--- src/rtl/crc8_frame_pkg.sv ---
// Shared types and helpers for the CRC-8 framed-stream checkers on the trigger link.
package crc8_frame_pkg;

  localparam int FRAME_LEN_DEF = 10;
  localparam int CRC_POS_DEF   = 7;
  localparam logic [3:0] BYTE_IDX_IDLE = 4'hF;

  typedef enum logic [1:0] {
    HUNT    = 2'd0,
    CONFIRM = 2'd1,
    LOCKED  = 2'd2
  } state_t;

  // One byte of MSB-first CRC-8, no reflection.
  function automatic logic [7:0] crc8_byte(input logic [7:0] crc,
                                           input logic [7:0] data,
                                           input logic [7:0] poly);
    logic [7:0] c;
    c = crc ^ data;
    for (int b = 0; b < 8; b++) begin
      c = c[7] ? ((c << 1) ^ poly) : (c << 1);
    end
    return c;
  endfunction

endpackage

--- src/rtl/crc8_window.sv ---
// Combinational CRC-8 over an N-byte window; byte 0 of the packed window is the oldest.
module crc8_window
  import crc8_frame_pkg::*;
#(
  parameter int         N          = CRC_POS_DEF,
  parameter logic [7:0] POLYNOMIAL = 8'h07,
  parameter logic [7:0] INITIAL    = 8'hFF
) (
  input  logic [8*N-1:0] window,
  output logic [7:0]     crc
);

  always_comb begin
    crc = INITIAL;
    for (int k = 0; k < N; k++) begin
      crc = crc8_byte(crc, window[8*k +: 8], POLYNOMIAL);
    end
  end

endmodule

--- config.mk ---
export PLATFORM = ihp-sg13g2
export DESIGN_NAME = crc8_window
export DESIGN_NICKNAME = d
export VERILOG_FILES = /design/src/rtl/crc8_frame_pkg.sv /design/src/rtl/crc8_window.sv
export SDC_FILE = /design/constraint.sdc
export NUM_CORES = 1
export LEC_CHECK = 0
export CAP_MARGIN = 20
export CORE_MARGIN = 20
export CORE_UTILIZATION = 49
export DETAILED_ROUTE_END_ITERATION = 10
export DONT_BUFFER_PORTS = 1
export GPL_TIMING_DRIVEN = 0
export MAX_ROUTING_LAYER = Metal4
export PLACE_DENSITY = 0.64
export SYNTH_ARGS = -nofsm -noshare
export SYNTH_HDL_FRONTEND = slang
export SYNTH_SLANG_ARGS = --single-unit
--- constraint.sdc ---
create_clock -name vclk -period 3.85
set_input_delay 0.385 -clock vclk [all_inputs]
set_output_delay 0.385 -clock vclk [all_outputs]
set_load 0.02 [all_outputs]
# Yosys cells after proc, flatten, opt, wreduce, memory -nomap -nowiden
# Cells that the tools add are included.
[word_totals] latchBits=0 ff_bits=0 mem_count=0 wordCells=119 mem_bits_ro=0 ramBits=0
[op_classes] div_mod_pow=0 n_reduce_logical=0 addsub=0 shift=0 eq_ne=0 bitwise=63 order_cmp=0 mul=0 n_mux=56
[ops] cell="2-to-1 mux 3 bit" count=56
[ops] cell="inverter 3 bit" count=56
[ops] cell="bitwise XOR 8 bit" count=6
[ops] cell="inverter 8 bit" count=1

# Depth between registers and ports, before layout
[depth] ltp_word=119 ltp_mapped=10

# Worst setup path after synthesis
# OpenSTA, ideal clock, no wires.
[synth_timing] path_kind="input to output" from="in window[15]" to="out crc[2]" arrival_time_ns=2.091 slack_ns=1.374 stages=10 t_required_ns=3.465 cell_sequence="xor2_1 -> xnor2_1 -> xnor2_1 -> xnor2_1 -> xor2_1 -> xnor2_1 -> xnor2_1 -> xnor2_1 -> xnor2_1 -> xor2_1"
[synth_via] elab_chain_cells=35
[synth_lines] element="start: declaration" line_no="crc8_window.sv:9" rtl="input logic [8*N-1:0] window,"
[synth_lines] element="bitwise XOR 8 bit (*)" line_no="crc8_frame_pkg.sv:19" rtl="c = crc ^ data;"
[synth_lines] element="2-to-1 mux 3 bit (*)" line_no="crc8_frame_pkg.sv:21" rtl="c = c[7] ? ((c << 1) ^ poly) : (c << 1);"
[synth_lines] element="2-to-1 mux 3 bit / inverter 3 bit (equally long branches)"
[synth_lines] element="inverter 3 bit (no line) / 2-to-1 mux 3 bit (equally long branches)"
[synth_lines] element="2-to-1 mux 3 bit / inverter 3 bit (equally long branches)"
[synth_lines] element="bitwise XOR 8 bit (*)" line_no="crc8_frame_pkg.sv:19"
[synth_lines] element="2-to-1 mux 3 bit, or another cell as far along" line_no="crc8_frame_pkg.sv:21"
[synth_lines] element="inverter 3 bit (no line) / 2-to-1 mux 3 bit (equally long branches)"
[synth_lines] element="[... 19 more ...]"
[synth_lines] element="inverter 3 bit (no line) / 2-to-1 mux 3 bit (equally long branches)"
[synth_lines] element="2-to-1 mux 3 bit / inverter 3 bit (equally long branches)"
[synth_lines] element="bitwise XOR 8 bit (*)" line_no="crc8_frame_pkg.sv:19"
[synth_lines] element="2-to-1 mux 3 bit, or another cell as far along" line_no="crc8_frame_pkg.sv:21"
[synth_lines] element="inverter 3 bit (no line) / 2-to-1 mux 3 bit (equally long branches)"
[synth_lines] element="2-to-1 mux 3 bit / inverter 3 bit (equally long branches)"
[synth_lines] element="inverter 3 bit (no line) / 2-to-1 mux 3 bit (equally long branches)"
[synth_lines] element="2-to-1 mux 3 bit (*)" line_no="crc8_frame_pkg.sv:21"
[synth_lines] element="end: declaration" line_no="crc8_window.sv:10" rtl="output logic [7:0] crc"
# Every way passes the cells marked *; elsewhere a longest branch is shown, timed or not.

# Worst setup path in the final report
[layout_timing] from="in window[5]" to="out crc[2]"
[layout_via] elab_chain_cells=37
[layout_lines] element="inverter 8 bit (no line) (*)"
[layout_lines] element="2-to-1 mux 3 bit (*)" line_no="crc8_frame_pkg.sv:21"
[layout_lines] element="bitwise XOR 8 bit (*)" line_no="crc8_frame_pkg.sv:19"
[layout_lines] element="2-to-1 mux 3 bit" line_no="crc8_frame_pkg.sv:21"
[layout_lines] element="2-to-1 mux 3 bit, or another cell as far along" line_no="crc8_frame_pkg.sv:21"
[layout_lines] element="inverter 3 bit (no line) / 2-to-1 mux 3 bit (equally long branches)"
[layout_lines] element="2-to-1 mux 3 bit, or another cell as far along" line_no="crc8_frame_pkg.sv:21"
[layout_lines] element="bitwise XOR 8 bit (*)" line_no="crc8_frame_pkg.sv:19"
[layout_lines] element="[... 21 more ...]"
[layout_lines] element="inverter 3 bit (no line) / 2-to-1 mux 3 bit (equally long branches)"
[layout_lines] element="2-to-1 mux 3 bit, or another cell as far along" line_no="crc8_frame_pkg.sv:21"
[layout_lines] element="bitwise XOR 8 bit (*)" line_no="crc8_frame_pkg.sv:19"
[layout_lines] element="2-to-1 mux 3 bit, or another cell as far along" line_no="crc8_frame_pkg.sv:21"
[layout_lines] element="inverter 3 bit (no line) / 2-to-1 mux 3 bit (equally long branches)"
[layout_lines] element="2-to-1 mux 3 bit, or another cell as far along" line_no="crc8_frame_pkg.sv:21"
[layout_lines] element="inverter 3 bit (no line) / 2-to-1 mux 3 bit (equally long branches)"
[layout_lines] element="2-to-1 mux 3 bit (*)" line_no="crc8_frame_pkg.sv:21"
# Marked as above.

==> impl_metrics.tcl <==
set metrics [dict create \
    endpoint "crc[2]" \
    die_w_um 109 \
    drtAntennaViolNets 0 \
    slew_viol_final 0 \
    fin_util 0.527 \
    nets 217 \
    drv_cap 0 \
    core_area_sq_mm 0.00438 \
    synth_nets 215 \
    critPathArrivalTime_ns 2.38 \
    place.gp.congestion 0.741 \
    ys_warn_count 0 \
    antenna_found_initial 0 \
    cts_resized 0 \
    outcome "finished, final reports clean" \
    finalSetupViolCount 0 \
    rows 17 \
    wl_per_cell_um 27.0 \
    drv_fanout 0 \
    syn_inst 159 \
    drtIter0Drc 21 \
    num_io_pins 64 \
    dr.pass1.iters 3 \
    path_class "in -> out" \
    startpoint "window[5]" \
    grt_usage 0.0690 \
    syn_avg_cell_area_sq_um 14.5 \
    routed_wirelength_um 4290 \
    hold_viol 0 \
    crit_path_max_fanout 4 \
    grt_max_degree 5 \
    hold_path.class "in -> out" \
    start_util 0.527 \
    cts_hold_buffers 0 \
    seq_cell_count 0 \
    grt_setup_unrepaired "no" \
    maxSlewHeadroom 0.888 \
    grt_pass1_vias 965 \
    regArea_sq_um 0 \
    clockBufferCount 0 \
    n_tap_cell 0 \
    viasPerCell 5.21 \
    syn_to_final_growth_pct 0.000130 \
    synth_cell_type_count 2 \
    max_freq_ghz 0.362 \
    layout_worst_path_cycle_share 0.717 \
    crit_required_ns 3.46 \
    seq_area_frac_synth 0 \
    die_h_um 109 \
    port_buffers 0 \
    crit_path_start_kind "input port" \
    final.setup.tns_ns 0 \
    cts_setup_buffers 0 \
    insertedDiodeCount 0 \
    routed-via-count 829 \
    dieArea_sq_mm 0.0118 \
    grt_first_pass_wirelength_um 6530 \
    period_needed_ns 2.76 \
    end_kind "primary output" \
    tightest_slew_ns 0.281 \
    drive_gt1_frac 0 \
    post-route-drc-count 0 \
    syn-cell-area_sq_mm 0.00231 \
    grt.overflow.total 0 \
]
worst min-delay path by stage:
stage | startpoint | end | slack [ns] | cells past startpoint
floorplan | window[50] | crc[2] | 0.98 | 2
global placement | window[50] | crc[2] | 1.02 | 2
finish | window[50] | crc[2] | 1.01 | 2
CTS | window[50] | crc[2] | 1.02 | 2
global route | window[50] | crc[2] | 1.04 | 2
detailed placement | window[50] | crc[2] | 1.02 | 2
synth_stat cells, drive strengths merged:
cell type,count,area (sq um)
xnor2,138,2000
xor2,21,305
stage by stage:
| step | hold WS [ns] | area (sq um) | cells | setup WS (ns) |
|---|---|---|---|---|
| final | 1.01 | 2310 | 159 | 1.09 |
| after global placement | 1.02 | 2310 | 159 | 1.10 |
| after floorplan | 0.983 | 2310 | 159 | 1.37 |
| after global routing | 1.04 | 2310 | 159 | 0.854 |
| after CTS | 1.02 | 2310 | 159 | 1.06 |
| after detailed placement | 1.02 | 2310 | 159 | 1.06 |
layout by cell type (no fill, tap or decap):
cell / instances
xor2_1: 21
xnor2_1: 138
logic make-up after synthesis:
family    after synthesis  synth area share
XOR/XNOR              159              1.00
layer usage:
layer,wire (um),GRT usage
Metal2,2360,0.127
Metal3,1930,0.0774
Metal4,0,0
Metal5,0,-
layout make-up:
class	instances	area [sq um]
fill	281	2070
multi-input combinational	159	2310
critical path, cell delays in order:
cell     delay (ns)
xor2_1         0.18
xnor2_1        0.15
xnor2_1        0.27
xnor2_1        0.23
xor2_1         0.17
xnor2_1        0.16
xnor2_1        0.23
xnor2_1        0.19
xnor2_1        0.17
xor2_1         0.25
Power is not shown: default switching activity piles up to over one toggle a cycle in this logic, so the estimate is an artifact.
